===== src/rtl/adder_tree_accum.sv =====
// adder_tree_accum
//   Pipelined multi-operand adder tree with frame accumulation and saturation,
//   used for dendritic summation of N_IN synaptic operands per beat.
//
//   Parameters
//     N_IN   operands per beat (power of two, 2..16), L = log2(N_IN) tree levels
//     W      operand width
//     ACC_W  accumulator / result width (ACC_W >= W + L)
//     SIGNED 0 = unsigned operands and result, 1 = two's complement
//
//   Ports
//     clk, rst_n            clock (rising edge), asynchronous active-low reset
//     clear                 synchronous flush of pipeline, accumulator, output
//     in_valid/in_ready     beat handshake; in_data operand k at [k*W +: W]
//     in_last               beat closes the current frame
//     out_valid/out_ready   result handshake
//     out_sum, out_sat      saturated frame sum, sticky clamp flag for the frame
module adder_tree_accum #(
  parameter int N_IN   = 8,
  parameter int W      = 8,
  parameter int ACC_W  = 16,
  parameter int SIGNED = 0
) (
  input  logic              clk,
  input  logic              rst_n,
  input  logic              clear,
  input  logic              in_valid,
  output logic              in_ready,
  input  logic [N_IN*W-1:0] in_data,
  input  logic              in_last,
  output logic              out_valid,
  input  logic              out_ready,
  output logic [ACC_W-1:0]  out_sum,
  output logic              out_sat
);

  localparam int L  = $clog2(N_IN);
  localparam int TW = W + L;   // width of the final tree sum

  // A held result that nobody takes freezes the whole pipe.
  logic stall;
  assign stall    = out_valid && !out_ready;
  assign in_ready = !stall;

  // Beat register: the acceptance point of a beat; isolates in_data fanout
  // from the first adder level.
  logic [N_IN*W-1:0] beat_data;
  logic              beat_vld;
  logic              beat_lst;

  always_ff @(posedge clk or negedge rst_n) begin
    if (!rst_n) begin
      beat_data <= '0;
      beat_vld  <= 1'b0;
      beat_lst  <= 1'b0;
    end else if (clear) begin
      beat_vld  <= 1'b0;
      beat_lst  <= 1'b0;
    end else if (!stall) begin
      beat_data <= in_data;
      beat_vld  <= in_valid;
      beat_lst  <= in_last;
    end
  end

  // Registered binary tree. Level gi holds N_IN>>(gi+1) sums of W+gi+1 bits;
  // each operand is widened by one bit (sign or zero) before adding.
  genvar gi, gk;
  generate
    for (gi = 0; gi < L; gi++) begin : lvl
      localparam int NS = N_IN >> (gi + 1);
      localparam int SW = W + gi + 1;

      logic src_vld, src_lst;
      logic vld, lst;

      if (gi == 0) begin : from_beat
        assign src_vld = beat_vld;
        assign src_lst = beat_lst;
      end else begin : from_lvl
        assign src_vld = lvl[gi-1].vld;
        assign src_lst = lvl[gi-1].lst;
      end

      always_ff @(posedge clk or negedge rst_n) begin
        if (!rst_n) begin
          vld <= 1'b0;
          lst <= 1'b0;
        end else if (clear) begin
          vld <= 1'b0;
          lst <= 1'b0;
        end else if (!stall) begin
          vld <= src_vld;
          lst <= src_lst;
        end
      end

      for (gk = 0; gk < NS; gk++) begin : node
        logic [SW-2:0] a, b;
        logic          ea, eb;
        logic [SW-1:0] sum;

        if (gi == 0) begin : src_in
          assign a = beat_data[(2*gk)*W +: W];
          assign b = beat_data[(2*gk+1)*W +: W];
        end else begin : src_prev
          assign a = lvl[gi-1].node[2*gk].sum;
          assign b = lvl[gi-1].node[2*gk+1].sum;
        end

        assign ea = (SIGNED != 0) && a[SW-2];
        assign eb = (SIGNED != 0) && b[SW-2];

        always_ff @(posedge clk or negedge rst_n) begin
          if (!rst_n) begin
            sum <= '0;
          end else if (!stall) begin
            sum <= {ea, a} + {eb, b};
          end
        end
      end
    end
  endgenerate

  logic [TW-1:0] tree_sum;
  logic          tree_vld, tree_lst;
  assign tree_sum = lvl[L-1].node[0].sum;
  assign tree_vld = lvl[L-1].vld;
  assign tree_lst = lvl[L-1].lst;

  // Accumulator state
  logic [ACC_W-1:0] acc;
  logic             sat_acc;
  logic             first;

  // One guard bit above ACC_W is enough: both addends already fit ACC_W bits.
  logic [ACC_W:0]   tree_ext, acc_ext, acc_next;
  logic [ACC_W-1:0] acc_clamp;
  logic             clamp;

  always_comb begin
    tree_ext  = '0;
    acc_ext   = '0;
    acc_next  = '0;
    acc_clamp = '0;
    clamp     = 1'b0;

    if (SIGNED != 0) begin
      tree_ext = {{(ACC_W+1-TW){tree_sum[TW-1]}}, tree_sum};
      acc_ext  = {acc[ACC_W-1], acc};
    end else begin
      tree_ext = {{(ACC_W+1-TW){1'b0}}, tree_sum};
      acc_ext  = {1'b0, acc};
    end

    acc_next  = (first ? '0 : acc_ext) + tree_ext;
    acc_clamp = acc_next[ACC_W-1:0];

    if (SIGNED != 0) begin
      // Overflow shows as the guard bit disagreeing with the result sign.
      if (acc_next[ACC_W] != acc_next[ACC_W-1]) begin
        clamp     = 1'b1;
        acc_clamp = acc_next[ACC_W] ? {1'b1, {(ACC_W-1){1'b0}}}
                                    : {1'b0, {(ACC_W-1){1'b1}}};
      end
    end else if (acc_next[ACC_W]) begin
      clamp     = 1'b1;
      acc_clamp = '1;
    end
  end

  always_ff @(posedge clk or negedge rst_n) begin
    if (!rst_n) begin
      acc       <= '0;
      sat_acc   <= 1'b0;
      first     <= 1'b1;
      out_valid <= 1'b0;
      out_sum   <= '0;
      out_sat   <= 1'b0;
    end else if (clear) begin
      acc       <= '0;
      sat_acc   <= 1'b0;
      first     <= 1'b1;
      out_valid <= 1'b0;
      out_sum   <= '0;
      out_sat   <= 1'b0;
    end else begin
      if (out_valid && out_ready) begin
        out_valid <= 1'b0;
      end
      // A new result loading in the handshake cycle overrides the drop above.
      if (!stall && tree_vld) begin
        if (tree_lst) begin
          out_sum   <= acc_clamp;
          out_sat   <= sat_acc | clamp;
          out_valid <= 1'b1;
          acc       <= '0;
          sat_acc   <= 1'b0;
          first     <= 1'b1;
        end else begin
          acc       <= acc_clamp;
          sat_acc   <= sat_acc | clamp;
          first     <= 1'b0;
        end
      end
    end
  end

endmodule


===== config.mk =====
export PLATFORM = asap7
export DESIGN_NAME = adder_tree_accum
export DESIGN_NICKNAME = d
export VERILOG_FILES = /design/src/rtl/adder_tree_accum.sv
export SDC_FILE = /design/constraint.sdc
export NUM_CORES = 1
export LEC_CHECK = 0
export ABC_AREA = 1
export BUFFER_PORTS_ARGS = -buffer_cell BUFx2_ASAP7_75t_R
export CAP_MARGIN = 15
export CORE_MARGIN = 1.5
export CORE_UTILIZATION = 45
export CORNER = TC
export CTS_BUF_LIST = BUFx16f_ASAP7_75t_R
export CTS_CLUSTER_DIAMETER = 30
export DETAILED_ROUTE_END_ITERATION = 16
export SYNTH_ARGS = -nofsm -noshare
export SYNTH_HDL_FRONTEND = slang
export SYNTH_SLANG_ARGS = --single-unit

===== constraint.sdc =====
# times in ps, capacitances in fF
create_clock -name clk -period 470 [get_ports clk]
set_input_delay 47 -clock clk [delete_from_list [all_inputs] [get_ports clk]]
set_output_delay 47 -clock clk [all_outputs]
set_load 2 [all_outputs]

== After elaboration in Yosys (flattened, before gate mapping) ==
Index checks and enable logic that the tools add are counted.
Word-level totals
  flip-flop bits (word level): 175
  bits in latches: 0
  RAM bits: 0
  bits in read-only memories: 0
  input port bits: 70
  output and inout port bits: 19
  logic and storage cells: 81
  memories: 0
Operators by class
  add/subtract/negate cells: 8
  multipliers: 0
  divide/modulo/power cells: 0
  $lt $le $gt $ge: 0
  equality and inequality tests: 1
  shift operators: 0
  mux-type cells: 38
  bitwise gates (word level): 3
  reductions and logical operators: 9
Operators with widths (count)
  16-bit two-way mux: 8
  8-bit by 8-bit adder with 9-bit output: 4
  1-bit two-way mux: 30
  9-bit by 9-bit adder with 10-bit output: 2
  16-bit by 11-bit adder with 17-bit output: 1
  10-bit by 10-bit adder with 11-bit output: 1
  2-bit AND reduction: 2
  2-bit nonzero test: 2
  1-bit logical AND: 3
  1-bit zero test: 2
  2-bit != test (second input constant): 1
  1-bit NOT: 2
  1-bit bitwise OR: 1

== Longest topological paths before layout ==
Gate-level depths: netlist of the first run.
  depth after elaboration: 7
  gate-level depth with buffers: 13
  depth with buffers taken out: 13

== Least setup slack after synthesis of the first run ==
OpenSTA, ideal clock, no wires.
  kind: reg-to-reg
  start: register first
  end: register acc[13]
  setup time: 8.5 ps
  arrival: 376.6 ps
  data required time: 461.5 ps
  slack: 84.9 ps
  cell stages (with the launch flop): 13
  period minus slack after synthesis: 385.1 ps
  path through: DFFASRHQNx1 -> BUFx12f -> INVx8 -> BUFx12f -> NOR3x1 -> FAx1 -> NOR3x1 -> AOI21x1 -> NOR3x2 -> OAI21x1 -> INVx5 -> AOI21x1 -> OAI21x1
Between the ends
  longest elaborated chain between the ends: 6
RTL lines
  start, declared: line 134  | logic first;
  start signal, assigned: line 176  | first <= 1'b1;
  start signal, assigned: line 183  | first <= 1'b1;
  start signal, assigned: line 199  | first <= 1'b1;
  16-bit two-way mux: line 156  | acc_next = (first ? '0 : acc_ext) + tree_ext;
  16-bit by 11-bit adder with 17-bit output: line 156
  16-bit two-way mux: line 166  | end else if (acc_next[ACC_W]) begin
  16-bit two-way mux: line 193  | if (tree_lst) begin
  16-bit two-way mux: line 192  | if (!stall && tree_vld) begin
  16-bit two-way mux: line 180  | end else if (clear) begin
  end signal, assigned: line 201  | acc <= acc_clamp;
  end, declared: line 132  | logic [ACC_W-1:0] acc;
No other way between the ends. The select of a mux whose other input is x is not followed.
A chain may end at the register's enable or synchronous reset.

== Worst setup path in the final report of the first run ==
  start: register first
  end: register out_sum[9]
Between the ends
  longest elaborated chain between the ends: 6
RTL lines
  16-bit two-way mux: line 156
  16-bit by 11-bit adder with 17-bit output: line 156
  16-bit two-way mux: line 166
  16-bit two-way mux: line 193
  16-bit two-way mux: line 192
  16-bit two-way mux: line 180
  end signal, assigned: line 194  | out_sum <= acc_clamp;
  end, declared: line 33  | output logic [ACC_W-1:0] out_sum,
No other way between the ends. The select of a mux whose other input is x is not followed.

==> impl_metrics.ini, run 1 <==
[setup_path]
crit_path_start_kind = register
crit_chain = INVx8, NOR3x1, FAx1, NOR3x1, AOI21x1, NOR3x2, OAI21x1, INVx5, AOI21x1, OAI21x1
path_class = reg2reg
crit_slowest_cell = DFFASRHQNx1
cp_max_fo = 18
cp_data_required_time_ps = 522
slowest_delay_ps = 84
worst_setup_path_end_kind = register
cp.arrival_ps = 482

[place]
gp_routability_congestion = 0.553
place_ws_ps = 42.6
dp_hpwl_um = 2160
portBuffers = 88

[synth]
synthArstFlopShare_pct = 100
synth_compound_area_share_pct = 23.2
synth_flop_cell = DFFASRHQNx1
synth.avg_cell_area_um2 = 0.139
ys_ff_latch = 175
synth_top_area_share_pct = 41.9
synthSimpleGateAreaFrac_pct = 20.8
yosysTopAreaCell = DFFASRHQNx1
synth_comb_area_leader = compound AO/OA/AOI/OAI gates
yosysWarnings = 1
synth_cells = 1136
synth_area_leaders = DFFASRHQNx1, NOR2x1, AO21x1
syn_area_um2 = 158
synth_cell_types = 36
synth-xor-area-share_pct = 4.87
synth_fa_ha_area_share_pct = 2.15
ys_seq_area_share_pct = 41.9

[finish]
nFillCells = 1921
drive_gt1_share_pct = 20.1
fin_nets = 1486
synthToLayoutAreaGrowth_pct = 15.0
multi_input_area_um2 = 80.7
seq_area_um2 = 66.3
final_cell_mix = DFFASRHQNx1, TIEHIx1, INVx1
antenna_cells = 0

[global_route]
m2_usage_pct = 16.6
grt_max_degree = 115
grt_pass1_wl_um = 4680
grtUsageTotal_pct = 7.50
gr-usage-m3_pct = 15.6
grt_pass1_vias = 9340
grt_util_m4_pct = 2.54
grt-ovfl-total = 0
gr-max-usage-layer = M2

[power_and_ir_drop]
p_per_area_mw_per_mm2 = 10800
p_sw_share_pct = 39.8
power.leakage_nw = 117
ir_drop_v = 0.00458
p_comb_share_pct = 46.4
p_clk_share_pct = 23.1
seq_power_share_pct = 30.5
p_int_mw = 1.18
p_sw_mw = 0.781

[clocking]
postCtsSetupBuffers = 0
cts_sinks = 175
cts_tree = built
cts_hold_buf = 11
clkTransAtPathRegs_ps = 14
cts_root_buf = BUFx16f
cts_resized = 0
h-tree-depth = 4
worstSkewPairLatency_ps = 63
cts.path.max_buffers = 2
numCtsBuffers = 17

[sta]
skew_ps = 7.74
tns_ps = 0
fmax_mhz = 2320
post-route-period-util_pct = 91.7
hold_violations = 0
grt_setup_unrepaired = no
max_slew_margin_pct = 29.6
worst_slew_pin_slew_ps = 225
min_period_ps = 431
setup_slack_ps = 39.1
maxSlewViolCount = 0
setup_viol = 0

[run]
cap_violations = 0

[routing]
wirelength_um = 2870
dr.pass1.iters = 3
drtIter0Drc = 242
vias = 10000
wl_per_cell_um = 1.85
route.m3.wl_um = 1470
wl_m4_um = 170
drtAntennaViolNets = 0
wl_m2_um = 1150
via_per_inst = 6.48
drc = 0

[floorplanning]
die_h_um = 21.7
num_io_pins = 89
start_util_pct = 46.1
die_w_um = 21.7
rows = 68
dieArea_um2 = 473
coreArea_um2 = 343

[worst_hold_path]
hold_class = in2async

[status]
status = finished, final reports clean
-- logic make-up (layout without fill, tap and decap cells) --
kind of cell | after synthesis | count (layout)
AND/OR/NAND/NOR | 348 | 348
buffers and inverters | 210 | 311
AO/OA/AOI/OAI | 337 | 337
flip-flops | 175 | 175
XOR/XNOR | 48 | 48
adder cells (fa/ha/maj) | 17 | 17
other | 1 | 175
-- stage by stage --
stage	total power, mW	utilization, %	area [um2]	std cells	hold slack (ps)
after global routing	2.04	53.0	182	1547	0.776
after CTS	1.97	52.9	181	1546	0.0173
after detailed placement	1.52	50.7	174	1505	56.9
after global placement	1.51	50.7	174	1505	56.8
final	1.96	53.0	182	1547	2.10
after floorplan	1.42	-	166	1310	20.3
-- metal layers --
| layer | vias up | share of wire, % |
|---|---|---|
| M7 | - | 0 |
| M6 | 0 | 0 |
| M5 | 0 | 2.5 |
| M4 | 82 | 5.9 |
| M3 | 312 | 51 |
| M2 | 5657 | 40 |
| M1 | 3974 | - |
-- cells in the mapped netlist, drive strengths merged, types with 2 or more instances --
library cell	n
NOR2	157
OA211	3
OAI22	34
AO22	12
BUF	38
FA	16
AND3	9
OA21	33
AO32	4
OAI21	71
AND2	33
OR2	11
NOR3	9
AOI22	7
NAND2	105
AO21	126
AOI21	44
XNOR2	19
AOI211	2
OR3	6
DFFASRHQN	175
NAND3	17
INV	172
XOR2	29
-- path summary, 6_finish.rpt --
path                             startpoint       endpoint  slack (ps)  cells past startpoint
max in group asynchronous             rst_n  beat_data[43]         344                      2
worst max-delay path                  first     out_sum[9]          39                     10
min in group clk                in_data[60]  beat_data[60]           3                      2
worst min register to register  out_sum[15]    out_sum[15]          57                      1
worst max register to register        first     out_sum[9]          39                     10
worst min-delay path                  rst_n  beat_data[10]           2                      1
-- power by group through the flow --
| stage | registers [mW] | logic (mW) | clock network, mW |
|---|---|---|---|
| 2_1_floorplan | 0.586 | 0.839 | 0 |
| 5_1_grt | 0.605 | 0.961 | 0.474 |
| 3_3_place_gp | 0.605 | 0.906 | 0 |
| 4_1_cts | 0.599 | 0.915 | 0.461 |
| 3_5_place_dp | 0.605 | 0.912 | 0 |
| 6_report | 0.597 | 0.909 | 0.453 |
-- sequential cells by signal (all words and copies together) (netlist names) --
signal,cells
out_sat,1
first,1
lvl.node.sum,67
acc,16
lvl.lst,3
beat_data,64
beat_lst,1
sat_acc,1
out_valid,1
beat_vld,1
lvl.vld,3
out_sum,16
-- worst max-delay path: cells and delay by family, from the launching register on --
kind / cells / cell delay [ps]
simple gates: 3 / 91
flops: 1 / 84
compound gates: 4 / 133
fa+ha+maj: 1 / 41
buf+inv: 2 / 61
-- layout make-up --
class	instances	share of cell area, %
inverter	172	4.27
clock inverter	13	0.634
multi-input combinational	750	44.4
tap	136	2.18
clock buffer	17	3.00
timing repair buffer	109	4.86
sequential	175	36.5
tie	175	4.21
Note: power is estimated with default switching activity, not from simulation.
==> run 2: changes to the inputs <==
--- a/config.mk
+++ b/config.mk
@@ -12,7 +12,7 @@
 export CORE_UTILIZATION = 45
 export CORNER = TC
 export CTS_BUF_LIST = BUFx16f_ASAP7_75t_R
-export CTS_CLUSTER_DIAMETER = 30
+export CTS_CLUSTER_DIAMETER = 5
 export DETAILED_ROUTE_END_ITERATION = 16
 export SYNTH_ARGS = -nofsm -noshare
 export SYNTH_HDL_FRONTEND = slang
==> constraint.sdc (replaced) <==
# times in ps, capacitances in fF
create_clock -name clk -period 470 [get_ports clk]
set_input_delay 23.5 -clock clk [delete_from_list [all_inputs] [get_ports clk]]
set_output_delay 23.5 -clock clk [all_outputs]
set_load 2 [all_outputs]
==> impl_metrics.ini, run 2 (synthesis results as in run 1) <==
[clocking]
worstSkewPairLatency_ps = 61
cts_root_buf = BUFx16f
cts_sinks = 175
numCtsBuffers = 17
cts_tree = built
clkTransAtPathRegs_ps = 13
cts.path.max_buffers = 2
h-tree-depth = 4
cts_resized = 0

[global_route]
grt-ovfl-total = 0
grt_pass1_vias = 9936
grtUsageTotal_pct = 7.65
grt_pass1_wl_um = 4800
grt_util_m4_pct = 1.88
gr-max-usage-layer = M2
gr-usage-m3_pct = 16.0
grt_max_degree = 102
m2_usage_pct = 17.3

[power_and_ir_drop]
ir_drop_v = 0.00493
p_comb_share_pct = 47.1
p_per_area_mw_per_mm2 = 10300
power.leakage_nw = 125
p_clk_share_pct = 22.4
p_sw_mw = 0.778
seq_power_share_pct = 30.4
p_total_mw = 1.97
p_sw_share_pct = 39.6
p_int_mw = 1.19

[finish]
reg_top3 = lvl.node.sum x67, beat_data x64
drive_gt1_share_pct = 26.5
fin_nets = 1611
seq_area_um2 = 66.3
antenna_cells = 0
synthToLayoutAreaGrowth_pct = 20.5
final_cell_mix = BUFx2, DFFASRHQNx1, TIEHIx1
multi_input_area_um2 = 80.7
top_register = lvl.node.sum
nFillCells = 1925
final_common_cell = BUFx2
largest_reg_flops = 67

[routing]
via_per_inst = 6.29
vias = 10500
drtAntennaViolNets = 0
drc = 0
drtIter0Drc = 214
wl_per_cell_um = 1.73
dr.pass1.iters = 3
wirelength_um = 2900

[setup_path]
path_class = reg2reg
worst_setup_path_end_kind = register
crit_path_start_kind = register
cp.arrival_ps = 460
rr_endpoint = out_sum[8]
crit_slowest_cell = DFFASRHQNx1
slowest_delay_ps = 81
r2r-start = first
cp_data_required_time_ps = 502
r2r_cells = 10
crit_chain = BUFx3, NAND3x1, NAND2x2, NOR2x1, NAND2x2, OAI21x1, OAI21x1, INVx5, NOR2x1, OAI21x1
critPathMostFrequentCell = OAI21x1
regToRegSetupSlack_ps = 42
cp_max_fo = 16

[place]
gp_routability_congestion = 0.552
portBuffers = 88
dp_hpwl_um = 2160

[sta]
skew_ps = 6.38
maxSlewViolCount = 0
hold_violations = 0
min_period_ps = 428
setup_viol = 0
tns_ps = 0
fmax_mhz = 2340
worst_slew_pin_slew_ps = 194
max_slew_margin_pct = 39.3
worst_hold_slack_ps = 8.68
post-route-period-util_pct = 91.0
grt_setup_unrepaired = no

[floorplanning]
coreArea_um2 = 343
start_util_pct = 46.1
dieArea_um2 = 473
die_h_um = 21.7
die_w_um = 21.7
num_io_pins = 89
rows = 68

[run]
cap_violations = 0

[status]
status = finished, final reports clean

[worst_hold_path]
hold_class = in2async
run 2: cell count changes in the layout (fill, tap and decap cells not counted):
cell,before,now
INVx2,7,11
INVx6,3,0
INVx1,166,168
INVx4,2,3
BUFx10,2,1
INVx3,3,2
BUFx2,98,223
INVx8,2,1
BUFx3,5,6
run 2: metal layers:
metal	share of wire, %	up-vias	wire [um]
M6	0	0	0
M2	41	5911	1180
M3	51	318	1490
M4	5.1	79	149
M5	2.8	0	82
M7	0	-	0
M1	-	4227	-
run 2: worst max-delay path by stage:
| stage | start | endpoint | slack (ps) | cells past startpoint |
|---|---|---|---|---|
| 3_3_place_gp | first | acc[8] | 51 | 10 |
| 3_5_place_dp | first | acc[8] | 45 | 10 |
| 2_1_floorplan | first | acc[13] | 85 | 12 |
| 5_1_grt | first | out_sum[8] | 24 | 10 |
| 4_1_cts | first | out_sum[8] | 46 | 10 |
| 6_report | first | out_sum[8] | 42 | 10 |
run 2: area by class of cell:
type | instances | share of cell area (%)
multi-input cells | 750 | 42.3
flip-flops and latches | 175 | 34.8
repair buffers | 234 | 9.35
inverters | 172 | 4.07
tie cells | 175 | 4.01
clock buffers | 17 | 2.86
well taps | 136 | 2.08
clock inverters | 15 | 0.520
run 2: through the flow:
| step | utilization, % | instance area (um2) | setup WS, ps | instances |
|---|---|---|---|---|
| 2_1_floorplan | - | 166 | 84.9 | 1310 |
| 3_3_place_gp | 50.7 | 174 | 50.5 | 1505 |
| 3_5_place_dp | 50.7 | 174 | 45.0 | 1505 |
| 4_1_cts | 55.3 | 190 | 46.2 | 1666 |
| 5_1_grt | 55.6 | 191 | 24.2 | 1674 |
| 6_report | 55.6 | 191 | 42.1 | 1674 |
run 2: worst max-delay path, delay by kind of cell (launching register included):
family	cells	cell delay (ps)
AO/OA/AOI/OAI	3	84
flip-flops	1	81
buffers and inverters	2	84
AND/OR/NAND/NOR	5	144
run 2: power groups by stage:
stage | combinational [mW] | sequential (mW) | clock, mW
finish | 0.927 | 0.598 | 0.441
global route | 0.981 | 0.605 | 0.461
CTS | 0.931 | 0.599 | 0.447
detailed placement | 0.912 | 0.605 | 0
global placement | 0.907 | 0.605 | 0
floorplan | 0.839 | 0.586 | 0
run 2: repair_timing:
| item | CTS | global route |
|---|---|---|
| endpoints found under the setup margin | 0 | 0 |
| endpoints found under the hold margin | 119 | 7 |
| setup buffers | 0 | 0 |
| hold buffers | 129 | 7 |
==> run 3: changes to the inputs <==
--- a/config.mk
+++ b/config.mk
@@ -9,11 +9,12 @@
 export BUFFER_PORTS_ARGS = -buffer_cell BUFx2_ASAP7_75t_R
 export CAP_MARGIN = 15
 export CORE_MARGIN = 1.5
-export CORE_UTILIZATION = 45
+export CORE_UTILIZATION = 56
 export CORNER = TC
 export CTS_BUF_LIST = BUFx16f_ASAP7_75t_R
 export CTS_CLUSTER_DIAMETER = 5
 export DETAILED_ROUTE_END_ITERATION = 16
+export PLACE_DENSITY = 0.77
 export SYNTH_ARGS = -nofsm -noshare
 export SYNTH_HDL_FRONTEND = slang
 export SYNTH_SLANG_ARGS = --single-unit
==> impl_metrics.ini, run 3 (synthesis results as in run 1) <==
[power_and_ir_drop]
ir_drop_v = 0.00579
p_sw_mw = 0.780
p_sw_share_pct = 39.6
p_clk_share_pct = 22.3
power.leakage_nw = 125
p_per_area_mw_per_mm2 = 10400
seq_power_share_pct = 30.3
p_comb_share_pct = 47.4
p_int_mw = 1.19

[sta]
setup_viol = 0
post-route-period-util_pct = 90.4
hold_violations = 0
min_period_ps = 425
grt_setup_unrepaired = no
max_slew_margin_pct = 20.4
tns_ps = 0
skew_ps = 7.68
worst_slew_pin_slew_ps = 255
maxSlewViolCount = 0
fmax_mhz = 2350

[floorplanning]
dieArea_um2 = 392
num_io_pins = 89
die_w_um = 19.8
die_h_um = 19.8
coreArea_um2 = 276
rows = 61
start_util_pct = 57.4

[finish]
fin_nets = 1606
final_common_cell = BUFx2
drive_gt1_share_pct = 26.3
final_core_util_pct = 68.9
top_register = lvl.node.sum
final_cell_mix = BUFx2, DFFASRHQNx1, TIEHIx1
reg_top3 = lvl.node.sum x67, beat_data x64
synthToLayoutAreaGrowth_pct = 20.0
largest_reg_flops = 67
antenna_cells = 0

[clocking]
worstSkewPairLatency_ps = 63
cts_hold_buf = 133
cts.path.max_buffers = 2
postCtsSetupBuffers = 0
h-tree-depth = 4
cts_resized = 0
cts_sinks = 175
clkTransAtPathRegs_ps = 12
numCtsBuffers = 17
cts_root_buf = BUFx16f
cts_tree = built

[routing]
vias = 10700
dr.pass1.iters = 4
drc = 0
via_per_inst = 6.48
drtAntennaViolNets = 0
wl_per_cell_um = 1.68
wirelength_um = 2790
drtIter0Drc = 260

[setup_path]
cp_max_fo = 16
r2r_cells = 10
path_class = reg2reg
r2r-start = first
crit_path_start_kind = register
cp.arrival_ps = 458
worst_setup_path_end_kind = register
cp_data_required_time_ps = 503
rr_endpoint = out_sum[8]
regToRegSetupSlack_ps = 45

[place]
gp_routability_congestion = 0.573
dp_hpwl_um = 2000
portBuffers = 88

[global_route]
grtUsageTotal_pct = 8.88
grt_max_degree = 137
grt_pass1_wl_um = 4630
grt-ovfl-total = 0
grt_pass1_vias = 10100

[run]
cap_violations = 0

[status]
status = finished, final reports clean

[worst_hold_path]
hold_class = in2async
==> run 3: cell count changes in the layout (fill, tap and decap cells not counted), sizes merged <==
cell | before | now
BUF | 251 | 246
INV | 187 | 186
==> run 3: worst max-delay path by stage <==
stage           from          to  slack (ps)  cells after the start
2_1_floorplan  first     acc[13]          85                     12
3_3_place_gp   first      acc[8]          57                     10
6_report       first  out_sum[8]          45                     10
4_1_cts        first  out_sum[8]          50                     10
3_5_place_dp   first      acc[8]          52                     10
5_1_grt        first  out_sum[8]          30                     10
==> run 3: critical path, stage by stage (launching register included) <==
cell,delay [ps]
DFFASRHQNx1,81
BUFx3,52
NAND3x1,48
NAND2x2,22
NOR2x1,30
NAND2x2,19
OAI21x1,26
OAI21x1,40
INVx5,31
NOR2x1,25
OAI21x1,15
==> run 3: final cells by class <==
cell class	instances	area [um2]
tap	122	3.56
clock buffer	17	5.45
multi-input combinational	750	80.7
inverter	172	7.76
fill	1397	85.9
timing repair buffer	229	17.4
clock inverter	14	0.991
sequential	175	66.3
tie	175	7.65
==> run 3: per-stage QoR <==
stage	instances	instance area, um2	setup WS, ps	power, mW	hold slack (ps)
3_5_place_dp	1488	173	51.8	1.52	48.2
6_report	1654	190	44.9	1.97	0.874
4_1_cts	1652	189	49.8	1.97	1.63
3_3_place_gp	1488	173	57.1	1.50	48.0
2_1_floorplan	1310	166	84.9	1.42	-3.17
5_1_grt	1654	190	30.3	2.04	4.81
==> run 3: routing by layer <==
layer  GRT usage, %  routed length, um  up-vias
M6                0                  0        0
M4             2.09                208       80
M7                0                  0        -
M1                -                  -     4215
M3             18.9               1460      478
M2             19.9               1020     5941
M5             2.42                 96        0
==> run 3: power by group through the flow <==
stage                     Clock, mW  Sequential, mW  Combinational [mW]
after CTS                     0.443           0.598               0.932
final                         0.439           0.597               0.932
after global placement            0           0.603               0.901
after detailed placement          0           0.604               0.912
after global routing          0.455           0.605               0.977
after floorplan                   0           0.586               0.839
